File: config.mk
export PLATFORM = asap7
export DESIGN_NAME = reorder_buffer_flat
export DESIGN_NICKNAME = d
export VERILOG_FILES = /design/src/rtl/reorder_buffer_if.sv /design/src/rtl/reorder_buffer.sv /design/src/flat_wrapper.sv
export SDC_FILE = /design/constraint.sdc
export NUM_CORES = 1
export LEC_CHECK = 0
export BUFFER_PORTS_ARGS = -buffer_cell BUFx4_ASAP7_75t_R
export CAP_MARGIN = 20
export CORE_MARGIN = 1
export CORE_UTILIZATION = 35
export CORNER = TC
export DETAILED_ROUTE_END_ITERATION = 8
export HOLD_SLACK_MARGIN = 2.0
export MAX_ROUTING_LAYER = M5
export PLACE_DENSITY_LB_ADDON = 0.12
export SETUP_SLACK_MARGIN = 50.0
export SYNTH_ARGS = -nofsm -noshare
export SYNTH_HDL_FRONTEND = slang
export SYNTH_SLANG_ARGS = --single-unit
File: constraint.sdc
# times in ps, capacitances in fF
create_clock -name clk_in -period 830 [get_ports clk_in]
set_input_delay 207.5 -clock clk_in [delete_from_list [all_inputs] [get_ports clk_in]]
set_output_delay 207.5 -clock clk_in [all_outputs]
set_load 3 [all_outputs]
File: src/rtl/reorder_buffer_if.sv
// rtl/reorder_buffer_if.sv - dispatch, query, broadcast and retire signals of the reorder buffer
interface reorder_buffer_if #(
    parameter int ROB_WIDTH_BIT = 3
);
    logic                     issue_valid;
    logic                     issue_has_rd;
    logic [4:0]               issue_rd;
    logic                     issue_done;
    logic [31:0]              issue_value;
    logic [ROB_WIDTH_BIT-1:0] issue_rob_id;
    logic                     full;
    logic                     empty;

    logic [ROB_WIDTH_BIT-1:0] q1_id;
    logic [ROB_WIDTH_BIT-1:0] q2_id;
    logic                     q1_ready;
    logic                     q2_ready;
    logic [31:0]              q1_value;
    logic [31:0]              q2_value;

    logic                     rs_ready;
    logic [ROB_WIDTH_BIT-1:0] rs_rob_id;
    logic [31:0]              rs_value;
    logic                     lsb_ready;
    logic [ROB_WIDTH_BIT-1:0] lsb_rob_id;
    logic [31:0]              lsb_value;

    logic                     commit_valid;
    logic [ROB_WIDTH_BIT-1:0] commit_rob_id;
    logic                     commit_has_rd;
    logic [4:0]               commit_rd;
    logic [31:0]              commit_value;

    modport master (
        output issue_valid, issue_has_rd, issue_rd, issue_done, issue_value,
        output q1_id, q2_id,
        output rs_ready, rs_rob_id, rs_value, lsb_ready, lsb_rob_id, lsb_value,
        input  issue_rob_id, full, empty,
        input  q1_ready, q2_ready, q1_value, q2_value,
        input  commit_valid, commit_rob_id, commit_has_rd, commit_rd, commit_value
    );

    modport slave (
        input  issue_valid, issue_has_rd, issue_rd, issue_done, issue_value,
        input  q1_id, q2_id,
        input  rs_ready, rs_rob_id, rs_value, lsb_ready, lsb_rob_id, lsb_value,
        output issue_rob_id, full, empty,
        output q1_ready, q2_ready, q1_value, q2_value,
        output commit_valid, commit_rob_id, commit_has_rd, commit_rd, commit_value
    );
endinterface

File: src/rtl/reorder_buffer.sv
// rtl/reorder_buffer.sv - in-order retirement buffer with result capture and operand lookup
module reorder_buffer #(
    parameter int ROB_WIDTH_BIT = 3
) (
    input  logic           clk_in,
    input  logic           rst_in,
    input  logic           rdy_in,
    input  logic           flush,
    reorder_buffer_if.slave bus
);
    localparam int ROB_SIZE = 1 << ROB_WIDTH_BIT;
    localparam logic [ROB_WIDTH_BIT:0] FULL_COUNT = (ROB_WIDTH_BIT+1)'(ROB_SIZE);

    logic [ROB_SIZE-1:0]      r_busy;
    logic [ROB_SIZE-1:0]      r_done;
    logic [ROB_SIZE-1:0]      r_has_rd;
    logic [4:0]               r_rd    [ROB_SIZE];
    logic [31:0]              r_value [ROB_SIZE];
    logic [ROB_WIDTH_BIT-1:0] r_head;
    logic [ROB_WIDTH_BIT-1:0] r_tail;
    logic [ROB_WIDTH_BIT:0]   r_count;

    logic                     r_commit_valid;
    logic [ROB_WIDTH_BIT-1:0] r_commit_rob_id;
    logic                     r_commit_has_rd;
    logic [4:0]               r_commit_rd;
    logic [31:0]              r_commit_value;

    logic                     w_full;
    logic                     w_issue_ok;
    logic                     w_commit;
    logic                     w_rs_hit;
    logic                     w_lsb_hit;
    logic [ROB_WIDTH_BIT:0]   w_count_next;

    assign w_full     = (r_count == FULL_COUNT);
    assign w_issue_ok = bus.issue_valid && !w_full;
    assign w_commit   = r_busy[r_head] && r_done[r_head];
    assign w_rs_hit   = bus.rs_ready && r_busy[bus.rs_rob_id];
    assign w_lsb_hit  = bus.lsb_ready && r_busy[bus.lsb_rob_id];

    always_comb begin
        w_count_next = r_count;
        if (w_issue_ok && !w_commit)
            w_count_next = r_count + 1'b1;
        else if (!w_issue_ok && w_commit)
            w_count_next = r_count - 1'b1;
    end

    always_ff @(posedge clk_in or negedge rst_in) begin
        if (!rst_in) begin
            r_busy          <= '0;
            r_done          <= '0;
            r_head          <= '0;
            r_tail          <= '0;
            r_count         <= '0;
            r_commit_valid  <= 1'b0;
            r_commit_rob_id <= '0;
            r_commit_has_rd <= 1'b0;
            r_commit_rd     <= '0;
            r_commit_value  <= '0;
        end else if (rdy_in) begin
            if (flush) begin
                r_busy         <= '0;
                r_done         <= '0;
                r_head         <= '0;
                r_tail         <= '0;
                r_count        <= '0;
                r_commit_valid <= 1'b0;
            end else begin
                r_commit_valid <= w_commit;
                if (w_commit) begin
                    r_commit_rob_id <= r_head;
                    r_commit_has_rd <= r_has_rd[r_head];
                    r_commit_rd     <= r_rd[r_head];
                    r_commit_value  <= r_value[r_head];
                    r_busy[r_head]  <= 1'b0;
                    r_head          <= r_head + 1'b1;
                end
                if (w_issue_ok) begin
                    r_busy[r_tail] <= 1'b1;
                    r_done[r_tail] <= bus.issue_done;
                    r_tail         <= r_tail + 1'b1;
                end
                if (w_rs_hit)
                    r_done[bus.rs_rob_id] <= 1'b1;
                if (w_lsb_hit)
                    r_done[bus.lsb_rob_id] <= 1'b1;
                r_count <= w_count_next;
            end
        end
    end

    // Payload needs no reset: an entry is only read once busy, and issue always rewrites it.
    always_ff @(posedge clk_in) begin
        if (rdy_in && !flush) begin
            if (w_issue_ok) begin
                r_has_rd[r_tail] <= bus.issue_has_rd;
                r_rd[r_tail]     <= bus.issue_rd;
                r_value[r_tail]  <= bus.issue_value;
            end
            if (w_rs_hit)
                r_value[bus.rs_rob_id] <= bus.rs_value;
            if (w_lsb_hit)
                r_value[bus.lsb_rob_id] <= bus.lsb_value;
        end
    end

    function automatic logic [32:0] f_lookup(input logic [ROB_WIDTH_BIT-1:0] id);
        if (r_done[id])
            return {1'b1, r_value[id]};
        else if (bus.rs_ready && bus.rs_rob_id == id)
            return {1'b1, bus.rs_value};
        else if (bus.lsb_ready && bus.lsb_rob_id == id)
            return {1'b1, bus.lsb_value};
        else
            return 33'd0;
    endfunction

    assign {bus.q1_ready, bus.q1_value} = f_lookup(bus.q1_id);
    assign {bus.q2_ready, bus.q2_value} = f_lookup(bus.q2_id);

    assign bus.issue_rob_id  = r_tail;
    assign bus.full          = w_full;
    assign bus.empty         = (r_count == '0);
    assign bus.commit_valid  = r_commit_valid;
    assign bus.commit_rob_id = r_commit_rob_id;
    assign bus.commit_has_rd = r_commit_has_rd;
    assign bus.commit_rd     = r_commit_rd;
    assign bus.commit_value  = r_commit_value;
endmodule
File: src/flat_wrapper.sv
// flat-port wrapper written by rule: the top's interface ports become plain ports
module reorder_buffer_flat 
#(
    parameter int ROB_WIDTH_BIT = 3
)
  (clk_in, rst_in, rdy_in, flush, bus_issue_valid, bus_issue_has_rd, bus_issue_rd, bus_issue_done, bus_issue_value, bus_q1_id, bus_q2_id, bus_rs_ready, bus_rs_rob_id, bus_rs_value, bus_lsb_ready, bus_lsb_rob_id, bus_lsb_value, bus_issue_rob_id, bus_full, bus_empty, bus_q1_ready, bus_q2_ready, bus_q1_value, bus_q2_value, bus_commit_valid, bus_commit_rob_id, bus_commit_has_rd, bus_commit_rd, bus_commit_value);
  reorder_buffer_if #(.ROB_WIDTH_BIT(ROB_WIDTH_BIT)) bus_i ();
  input  logic clk_in;
  input  logic rst_in;
  input  logic rdy_in;
  input  logic flush;
  input wire logic [$bits(bus_i.issue_valid)-1:0] bus_issue_valid;
  input wire logic [$bits(bus_i.issue_has_rd)-1:0] bus_issue_has_rd;
  input wire logic [$bits(bus_i.issue_rd)-1:0] bus_issue_rd;
  input wire logic [$bits(bus_i.issue_done)-1:0] bus_issue_done;
  input wire logic [$bits(bus_i.issue_value)-1:0] bus_issue_value;
  input wire logic [$bits(bus_i.q1_id)-1:0] bus_q1_id;
  input wire logic [$bits(bus_i.q2_id)-1:0] bus_q2_id;
  input wire logic [$bits(bus_i.rs_ready)-1:0] bus_rs_ready;
  input wire logic [$bits(bus_i.rs_rob_id)-1:0] bus_rs_rob_id;
  input wire logic [$bits(bus_i.rs_value)-1:0] bus_rs_value;
  input wire logic [$bits(bus_i.lsb_ready)-1:0] bus_lsb_ready;
  input wire logic [$bits(bus_i.lsb_rob_id)-1:0] bus_lsb_rob_id;
  input wire logic [$bits(bus_i.lsb_value)-1:0] bus_lsb_value;
  output wire logic [$bits(bus_i.issue_rob_id)-1:0] bus_issue_rob_id;
  output wire logic [$bits(bus_i.full)-1:0] bus_full;
  output wire logic [$bits(bus_i.empty)-1:0] bus_empty;
  output wire logic [$bits(bus_i.q1_ready)-1:0] bus_q1_ready;
  output wire logic [$bits(bus_i.q2_ready)-1:0] bus_q2_ready;
  output wire logic [$bits(bus_i.q1_value)-1:0] bus_q1_value;
  output wire logic [$bits(bus_i.q2_value)-1:0] bus_q2_value;
  output wire logic [$bits(bus_i.commit_valid)-1:0] bus_commit_valid;
  output wire logic [$bits(bus_i.commit_rob_id)-1:0] bus_commit_rob_id;
  output wire logic [$bits(bus_i.commit_has_rd)-1:0] bus_commit_has_rd;
  output wire logic [$bits(bus_i.commit_rd)-1:0] bus_commit_rd;
  output wire logic [$bits(bus_i.commit_value)-1:0] bus_commit_value;
  assign bus_i.issue_valid = bus_issue_valid;
  assign bus_i.issue_has_rd = bus_issue_has_rd;
  assign bus_i.issue_rd = bus_issue_rd;
  assign bus_i.issue_done = bus_issue_done;
  assign bus_i.issue_value = bus_issue_value;
  assign bus_i.q1_id = bus_q1_id;
  assign bus_i.q2_id = bus_q2_id;
  assign bus_i.rs_ready = bus_rs_ready;
  assign bus_i.rs_rob_id = bus_rs_rob_id;
  assign bus_i.rs_value = bus_rs_value;
  assign bus_i.lsb_ready = bus_lsb_ready;
  assign bus_i.lsb_rob_id = bus_lsb_rob_id;
  assign bus_i.lsb_value = bus_lsb_value;
  assign bus_issue_rob_id = bus_i.issue_rob_id;
  assign bus_full = bus_i.full;
  assign bus_empty = bus_i.empty;
  assign bus_q1_ready = bus_i.q1_ready;
  assign bus_q2_ready = bus_i.q2_ready;
  assign bus_q1_value = bus_i.q1_value;
  assign bus_q2_value = bus_i.q2_value;
  assign bus_commit_valid = bus_i.commit_valid;
  assign bus_commit_rob_id = bus_i.commit_rob_id;
  assign bus_commit_has_rd = bus_i.commit_has_rd;
  assign bus_commit_rd = bus_i.commit_rd;
  assign bus_commit_value = bus_i.commit_value;
  reorder_buffer #(.ROB_WIDTH_BIT(ROB_WIDTH_BIT)) u_core (.clk_in(clk_in), .rst_in(rst_in), .rdy_in(rdy_in), .flush(flush), .bus(bus_i));
endmodule
==> flow_metrics.env, run 1 <==
export IMPL_area_delta_synth_final_pct=4.90
export IMPL_syn_area_per_cell_sq_um=0.114
export IMPL_period_share=0.970
export IMPL_crit_cells=7
export IMPL_cp_max_fo=96
export IMPL_ant_nets=0
export IMPL_cts_inserted_buffers=25
export IMPL_crit_path_max_incr_delay_ps=87
export IMPL_crit_family="compound AO/OA/AOI/OAI gates"
export IMPL_hpwl_mm=11.1
export IMPL_crit_chain="BUFx8, BUFx24, OA211x2, OR3x1, AO21x1, OA21x2, BUFx4"
export IMPL_tightest_slew_ps=315
export IMPL_finalPower_mw=2.84
export IMPL_layout_drive_gt1_share=0.320
export IMPL_grt_pass1_vias=33012
export IMPL_hold_violations=0
export IMPL_fin_nets=3993
export IMPL_async_flop_share=0.183
export IMPL_cts_setup_buffers=0
export IMPL_routabilityCongestion=0.641
export IMPL_required_ps=623
export IMPL_critPathBufInv=3
export IMPL_worst_setup_path_end_kind="output port"
export IMPL_finalMaxSlewViolations=0
export IMPL_synth_ff_type="DFFHQNx1"
export IMPL_cts_repair_resized=0
export IMPL_r2r_slack_ps=237
export IMPL_combPwrFrac=0.457
export IMPL_stdcell_count=4217
export IMPL_yosys_warnings=1
export IMPL_startpoint_type="primary input"
export IMPL_initial_utilization=0.354
export IMPL_first_pass_iters=4
export IMPL_cp_endpoint="bus_q1_value[21]"
export IMPL_rsz0062_at_grt="false"
export IMPL_fin_worst_skew_ps=10.4
export IMPL_p_clk_frac=0.171
export IMPL_die_x_um=37.7
export IMPL_arrival_ps=598
export IMPL_cp_startpoint="bus_q1_id[1]"
export IMPL_num_vias=40302
export IMPL_leakage_nw=418
export IMPL_worstReg2RegEnd="u_core.bus.commit_value[22]"
export IMPL_numClockSinks=372
export IMPL_grt_start_max_net_pins=103
export IMPL_n_antenna_cell=0
export IMPL_finalWirelength_mm=18.1
export IMPL_cts_buffer_depth=3
export IMPL_die_y_um=37.7
export IMPL_wl_m4_mm=2.07
export IMPL_max_slew_margin=0.0165
export IMPL_ios=235
export IMPL_path_class="in2out"
export IMPL_ys_seq_elements=372
export IMPL_cts_max_level=1
export IMPL_clk_transition_reported_paths_ps=18
export IMPL_placed_cells=4172
export IMPL_vdd_drop_max_uv=2180
export IMPL_synthCells=3921
export IMPL_hp_class="reg2reg"
export IMPL_cts_root_buf="BUFx8"
export IMPL_cp_slowest_cell="OA211x2"
export IMPL_rr_worst_depth=9
export IMPL_setup_tns_final_ps=0
export IMPL_highest_layer="M5"
export IMPL_fp_row_count=131
export IMPL_insertion_delay_ps=102
export IMPL_yosysSeqAreaShare=0.256
export IMPL_min_period_ps=805
export IMPL_max_freq_mhz=1240
export IMPL_gr_total_overflow=0
export IMPL_grt_pass1_wl_mm=24.2
export IMPL_reg2reg_from="u_core.r_head[1]"
export IMPL_die_area_sq_um=1420
export IMPL_drc=0
export IMPL_port_buffers=234
export IMPL_drt_iter0_markers=1195
export IMPL_finalSetupViolations=0
export IMPL_vias_per_cell=9.56
export IMPL_mappedNetlistArea_sq_um=447
export IMPL_grt_usage=0.188
export IMPL_wl_m3_mm=8.48
export IMPL_detail_route_wl_per_cell_um=4.28
export IMPL_p_sw_frac=0.374
export IMPL_power_switching_mw=1.06
export IMPL_drv_cap=0
export IMPL_internal_power_mw=1.78
export IMPL_seq_power_share=0.373
export IMPL_p_per_area_nw_per_um2=6060
export IMPL_drt_m2_wl_mm=7.10
export IMPL_synth_distinct_cells=44
export IMPL_outcome="complete, no violations"
export IMPL_cts_hold_buf=0
export IMPL_core_sq_um=1260
export IMPL_cts_tree="done"
[per-layer routing]
metal / vias up / global-route usage
M2: 23048 / 0.347
M7: - / -
M3: 3118 / 0.290
M6: 0 / -
M1: 13801 / -
M5: 0 / 0.0201
M4: 335 / 0.0464
[Yosys cell counts, types with 3 or more instances]
library cell,count,area share
AND3x4,3,0.0014
DFFASRHQNx1,68,0.058
BUFx3,30,0.0059
OAI21x1,79,0.021
NOR2x1,92,0.018
OAI22x1,68,0.022
BUFx6f,10,0.0033
AOI22x1,6,0.0020
XNOR2x2,12,0.0043
AOI211x1,15,0.0059
AO32x1,13,0.0034
BUFx4f,9,0.0024
INVx1,344,0.034
OA21x2,153,0.035
BUFx12f,3,0.0018
OA211x2,486,0.13
AO21x1,440,0.086
AND4x1,18,0.0041
AND5x1,4,0.0010
DFFHQNx1,304,0.20
AO22x1,81,0.024
AO221x1,111,0.036
BUFx2,417,0.068
OR4x1,14,0.0032
NAND2x1,501,0.098
AOI21x1,10,0.0026
OR3x1,213,0.042
NAND2x2,4,0.0013
AND2x2,167,0.033
AND3x1,195,0.038
AO222x2,32,0.013
[per-stage QoR]
stage | worst slack (ps) | utilization | hold slack (ps) | area (sq um)
after global placement | 107 | 0.362 | 51.9 | 457
after floorplan | 166 | - | 50.5 | 449
final | 24.9 | 0.372 | 51.9 | 468
after CTS | 105 | 0.372 | 52.2 | 468
after detailed placement | 106 | 0.362 | 52.1 | 457
after global routing | 69.8 | 0.372 | 52.8 | 468
[cell families after synthesis]
| group | Yosys count | synth area share |
|---|---|---|
| buffers and inverters | 814 | 0.115 |
| AND/OR/NAND/NOR | 1224 | 0.245 |
| other | 1 | 0.0000980 |
| XOR/XNOR | 12 | 0.00431 |
| flip-flops | 372 | 0.256 |
| AO/OA/AOI/OAI | 1498 | 0.379 |
[registers in the layout, indices dropped and copies added (netlist names)]
name	cells
u_core.bus.commit_has_rd	1
u_core.bus.commit_rd	5
u_core.bus.commit_rob_id	3
u_core.bus.commit_valid	1
u_core.bus.commit_value	32
u_core.bus.issue_rob_id	3
u_core.r_busy	8
u_core.r_count	4
u_core.r_done	8
u_core.r_has_rd	8
u_core.r_head	3
u_core.r_rd	40
u_core.r_value	256
[power by group through the flow]
stage          Sequential [mW]  Combinational, mW  Clock, mW
2_1_floorplan             1.04               1.08          0
3_3_place_gp              1.08               1.28          0
3_5_place_dp              1.08               1.28          0
4_1_cts                   1.06               1.28      0.483
5_1_grt                   1.07               1.35      0.499
6_report                  1.06               1.30      0.484
[cells in the final DEF, fill, tap and decap left out, types with 10 or more instances in the layout]
cell type / Yosys / routed
NAND2x1: 501 / 501
OA211x2: 486 / 486
AO21x1: 440 / 439
INVx1: 344 / 340
DFFHQNx1: 304 / 304
BUFx4: 0 / 232
OR3x1: 213 / 213
AND3x1: 195 / 195
AND2x2: 167 / 167
OA21x2: 153 / 153
AO221x1: 111 / 110
NOR2x1: 92 / 92
AO22x1: 81 / 81
OAI21x1: 79 / 79
OAI22x1: 68 / 68
BUFx3: 30 / 68
DFFASRHQNx1: 68 / 68
TIEHIx1: 1 / 68
AO222x2: 32 / 32
BUFx16f: 0 / 22
BUFx6f: 10 / 20
AND4x1: 18 / 18
AOI211x1: 15 / 15
OR4x1: 14 / 14
AO32x1: 13 / 13
XNOR2x2: 12 / 12
AOI21x1: 10 / 10
[how the worst min path moves through the flow]
stage	cells past startpoint	slack, ps	endpoint	startpoint
floorplan	1	50	u_core.r_value[5][23]	u_core.r_value[5][23]
global placement	1	52	u_core.r_value[5][3]	u_core.r_value[5][3]
detailed placement	1	52	u_core.r_value[5][24]	u_core.r_value[5][24]
CTS	1	52	u_core.r_value[5][27]	u_core.r_value[5][27]
global route	1	53	u_core.r_value[5][3]	u_core.r_value[5][3]
finish	1	52	u_core.r_value[5][5]	u_core.r_value[5][5]
[layout make-up]
type                    instances  area [sq um]
multi-input cells            2734           281
tie cells                      68          2.97
fillers                      6444           792
clock inverters                13          2.64
clock buffers                  32          9.21
flip-flops and latches        372           114
inverters                     345          15.2
repair buffers                325          33.7
well taps                     328          9.56
Power figures use the tool's default switching activity.
==> run 2, diff against run 1 <==
- CORE_UTILIZATION: 35 -> 40
- PLACE_DENSITY_LB_ADDON: 0.12 -> unset
==> flow_metrics.env, run 2 (synthesis results as in run 1) <==
export IMPL_finalWirelength_mm=16.5
export IMPL_finalSetupViolations=0
export IMPL_max_freq_mhz=1270
export IMPL_stdcell_count=4189
export IMPL_first_pass_iters=5
export IMPL_hpwl_mm=10.1
export IMPL_setup_tns_final_ps=0
export IMPL_reg2reg_from="u_core.r_head[1]"
export IMPL_cts_buffer_depth=3
export IMPL_cp_startpoint="bus_q2_id[1]"
export IMPL_cts_max_level=1
export IMPL_worstReg2RegEnd="u_core.bus.commit_value[31]"
export IMPL_holdWs_ps=51.7
export IMPL_finalMaxSlewViolations=0
export IMPL_crit_path_max_incr_delay_ps=75
export IMPL_dpl_worst_slack_ps=49.4
export IMPL_layout_common_cells="NAND2x1, OA211x2, AO21x1, INVx1, DFFHQNx1"
export IMPL_fin_nets=3986
export IMPL_die_y_um=35.4
export IMPL_whs_endpoint="u_core.r_value[5][6]"
export IMPL_drc=0
export IMPL_period_share=0.949
export IMPL_clk_transition_reported_paths_ps=17
export IMPL_required_ps=623
export IMPL_min_delay_start="u_core.r_value[5][6]"
export IMPL_drt_iter0_markers=1208
export IMPL_num_vias=40257
export IMPL_grt_pass1_vias=32968
export IMPL_crit_chain="BUFx8, BUFx10, OA211x2, OR3x1, AO21x1, OA21x2, BUFx4"
export IMPL_leakage_nw=415
export IMPL_area_delta_synth_final_pct=4.11
export IMPL_fp_row_count=123
export IMPL_routabilityCongestion=0.653
export IMPL_initial_utilization=0.403
export IMPL_detail_route_wl_per_cell_um=3.94
export IMPL_min_path_cells=1
export IMPL_die_x_um=35.4
export IMPL_path_class="in2out"
export IMPL_ios=235
export IMPL_outcome="complete, no violations"
export IMPL_cts_tree="done"
export IMPL_final_common_cell="NAND2x1"
export IMPL_cp_slowest_cell="OA211x2"
export IMPL_cts_root_buf="BUFx8"
export IMPL_cp_max_fo=83
export IMPL_min_period_ps=787
export IMPL_cts_inserted_buffers=25
export IMPL_grt_usage=0.195
export IMPL_max_slew_margin=0.0649
export IMPL_insertion_delay_ps=100
export IMPL_hp_class="reg2reg"
export IMPL_cts_hold_buf=0
export IMPL_die_area_sq_um=1250
export IMPL_fin_worst_skew_ps=9.92
export IMPL_numClockSinks=372
export IMPL_port_buffers=234
export IMPL_p_per_area_nw_per_um2=6020
export IMPL_grt_start_max_net_pins=107
export IMPL_rsz0062_at_grt="false"
export IMPL_startpoint_type="primary input"
export IMPL_ant_nets=0
export IMPL_r2r_slack_ps=225
export IMPL_largest_register="u_core.r_value"
export IMPL_finalWorstSetupSlack_ps=42.6
export IMPL_grt_pass1_wl_mm=22.6
export IMPL_vdd_drop_max_uv=2300
export IMPL_rr_worst_depth=9
export IMPL_cts_repair_resized=1
export IMPL_worst_setup_path_end_kind="output port"
export IMPL_largest_register_ffs=256
export IMPL_hold_violations=0
export IMPL_core_sq_um=1110
export IMPL_cts_setup_buffers=0
export IMPL_tightest_slew_ps=299
export IMPL_layout_drive_gt1_share=0.319
export IMPL_drv_cap=0
export IMPL_vias_per_cell=9.61
export IMPL_arrival_ps=580
export IMPL_fill_cells=5799
export IMPL_n_antenna_cell=0
export IMPL_gr_total_overflow=0
export IMPL_placed_cells=4145
-- run 2: critical path, delay by kind of cell --
family          cells  cell delay [ps]
buf+inv             3              126
simple gates        1               31
compound gates      3              119
-- run 2: area by class of cell --
type | instances | area (sq um) | area share
inverter | 345 | 15.2 | 0.0326
tap | 308 | 8.98 | 0.0193
timing repair buffer | 318 | 32.7 | 0.0704
clock inverter | 6 | 0.510 | 0.00110
tie | 68 | 2.97 | 0.00640
sequential | 372 | 114 | 0.246
clock buffer | 38 | 9.40 | 0.0202
multi-input combinational | 2734 | 281 | 0.604
-- run 2: how the worst max path moves through the flow --
stage / end / cells after the start / slack (ps)
final: bus_q2_value[8] / 7 / 43
after global routing: bus_q2_value[8] / 7 / 56
after global placement: bus_q1_value[31] / 7 / 52
after CTS: bus_q1_value[31] / 9 / 69
after floorplan: bus_q2_value[0] / 9 / 166
after detailed placement: bus_q1_value[31] / 7 / 49
-- run 2: metal layers --
metal,share of wire,routed length (um),global-route usage
M5,0.029,479,0.0244
M4,0.14,2260,0.0441
M7,0,0,-
M6,0,0,-
M2,0.36,5950,0.354
M3,0.47,7800,0.306
-- run 2: report_power, final --
group	internal (mW)	total, mW	switching [mW]
clock network	0.237	0.453	0.216
registers	0.867	1.06	0.192
logic	0.664	1.29	0.623
-- run 2: per-stage QoR --
| step | total power, mW | area, sq um | utilization |
|---|---|---|---|
| after floorplan | 2.12 | 449 | - |
| after global placement | 2.34 | 455 | 0.410 |
| after detailed placement | 2.34 | 455 | 0.410 |
| after CTS | 2.78 | 465 | 0.419 |
| after global routing | 2.87 | 465 | 0.419 |
| final | 2.80 | 465 | 0.419 |
==> run 3, diff against run 2 <==
- clock period: 830 -> 765 ps (I/O delays scaled with it)
==> flow_metrics.env, run 3 (synthesis results as in run 1) <==
export IMPL_outcome="complete, but fails checks"
export IMPL_violations="slew limit"
export IMPL_drv_cap=0
export IMPL_core_sq_um=1110
export IMPL_grt_use_m3=0.304
export IMPL_insertion_delay_ps=101
export IMPL_fill_cells=5823
export IMPL_max_slew_margin=-0.0563
export IMPL_grt_busiest_layer="M2"
export IMPL_crit_cells=7
export IMPL_cts_repair_resized=0
export IMPL_n_antenna_cell=0
export IMPL_finalMaxSlewViolations=25
export IMPL_setup_tns_final_ps=0
export IMPL_grt_pass1_vias=32674
export IMPL_min_path_cells=1
export IMPL_vdd_drop_max_uv=2100
export IMPL_layout_common_cells="NAND2x1, OA211x2, AO21x1, INVx1, DFFHQNx1"
export IMPL_final_cell_area_sq_um=468
export IMPL_p_per_area_nw_per_um2=6560
export IMPL_grt_use_m2=0.358
export IMPL_cts_root_buf="BUFx8"
export IMPL_largest_register="u_core.r_value"
export IMPL_finalSetupViolations=0
export IMPL_detail_route_wl_per_cell_um=3.96
export IMPL_crit_path_max_incr_delay_ps=71
export IMPL_largest_register_ffs=256
export IMPL_critPathBufInv=3
export IMPL_vias_per_cell=9.61
export IMPL_hp_class="reg2reg"
export IMPL_ios=235
export IMPL_r2r_slack_ps=214
export IMPL_use_m4=0.0519
export IMPL_hpwl_mm=10.1
export IMPL_min_period_ps=723
export IMPL_cts_tree="done"
export IMPL_hold_violations=0
export IMPL_cts_inserted_buffers=24
export IMPL_fp_row_count=123
export IMPL_path_class="in2out"
export IMPL_first_pass_iters=5
export IMPL_numClockSinks=372
export IMPL_ant_nets=0
export IMPL_startpoint_type="primary input"
export IMPL_placed_area_sq_um=456
export IMPL_cts_buffer_depth=3
export IMPL_required_ps=574
export IMPL_final_common_cell="NAND2x1"
export IMPL_routabilityCongestion=0.663
export IMPL_fin_nets=3991
export IMPL_drt_iter0_markers=1163
export IMPL_crit_family="buffers and inverters"
export IMPL_tightest_slew_ps=338
export IMPL_port_buffers=234
export IMPL_max_freq_mhz=1380
export IMPL_rr_worst_depth=9
export IMPL_leakage_nw=421
export IMPL_grt_usage=0.197
export IMPL_layout_drive_gt1_share=0.320
export IMPL_holdWs_ps=51.9
export IMPL_fin_worst_skew_ps=12.3
export IMPL_cts_hold_buf=0
export IMPL_grt_start_max_net_pins=111
export IMPL_grt_pass1_wl_mm=22.8
export IMPL_die_y_um=35.4
export IMPL_area_delta_synth_final_pct=4.76
export IMPL_die_x_um=35.4
export IMPL_clk_transition_reported_paths_ps=17
export IMPL_die_area_sq_um=1250
export IMPL_finalWirelength_mm=16.6
export IMPL_drc=0
export IMPL_worst_setup_path_end_kind="output port"
export IMPL_crit_chain="BUFx8, BUFx10, OA211x2, OR3x1, AO21x1, OA21x2, BUFx4"
export IMPL_cts_setup_buffers=0
export IMPL_gr_total_overflow=0
export IMPL_arrival_ps=531
export IMPL_cts_max_level=1
export IMPL_rsz0062_at_grt="false"
export IMPL_cp_max_fo=80
export IMPL_cp_slowest_cell="OA211x2"
export IMPL_num_vias=40312
export IMPL_period_share=0.945
export IMPL_initial_utilization=0.403
[run 3: cell count changes in the layout (fill, tap and decap cells not counted), sizes merged]
cell	before	now
BUF	356	357
INV	351	356
[run 3: final timing paths]
| path | startpoint | endpoint |
|---|---|---|
| worst max-delay path | bus_q1_id[1] | bus_q1_value[22] |
| worst min-delay path | u_core.r_value[5][2] | u_core.r_value[5][2] |
| worst max register to register | u_core.r_head[0] | u_core.bus.commit_value[18] |
| worst min register to register | u_core.r_value[5][2] | u_core.r_value[5][2] |
| max in group asynchronous | rst_in | u_core.bus.commit_value[26] |
| min in group asynchronous | rst_in | u_core.r_count[1] |
[run 3: where the power goes]
part           total (mW)  internal [mW]  switching (mW)
Sequential           1.14          0.940           0.203
Clock               0.515          0.276           0.240
Combinational        1.41          0.734           0.676
Total                3.07           1.95            1.12
[run 3: worst reg2reg max path: stages, from the launching register on]
cell         delay (ps)
DFFASRHQNx1          79
BUFx6f               30
BUFx24               28
BUFx24              102
BUFx6f               67
NAND2x1             116
OA211x2              34
OR3x1                18
AND3x1               33
AO21x1               21
[run 3: per-layer routing]
metal | vias to the layer above | routed length (um) | part of all wire
M7 | - | 0 | 0
M6 | 0 | 0 | 0
M5 | 0 | 399 | 0.024
M4 | 367 | 2570 | 0.15
M3 | 3867 | 7770 | 0.47
M2 | 22281 | 5850 | 0.35
M1 | 13797 | - | -
[run 3: stage by stage]
stage / std cells / worst slack, ps / total power, mW / util
4_1_cts: 4193 / 85.8 / 3.04 / 0.421
2_1_floorplan: 3988 / 134 / 2.30 / -
3_5_place_dp: 4149 / 86.1 / 2.54 / 0.412
5_1_grt: 4195 / 53.4 / 3.15 / 0.422
3_3_place_gp: 4149 / 87.5 / 2.53 / 0.412
6_report: 4195 / 42.4 / 3.07 / 0.422
[run 3: final cells by class]
type	count	area (sq um)	share of cell area
multi-input combinational	2734	281	0.600
sequential	372	114	0.245
timing repair buffer	324	34.9	0.0747
inverter	345	15.2	0.0324
clock buffer	33	9.67	0.0207
tap	308	8.98	0.0192
tie	68	2.97	0.00636
clock inverter	11	0.977	0.00209
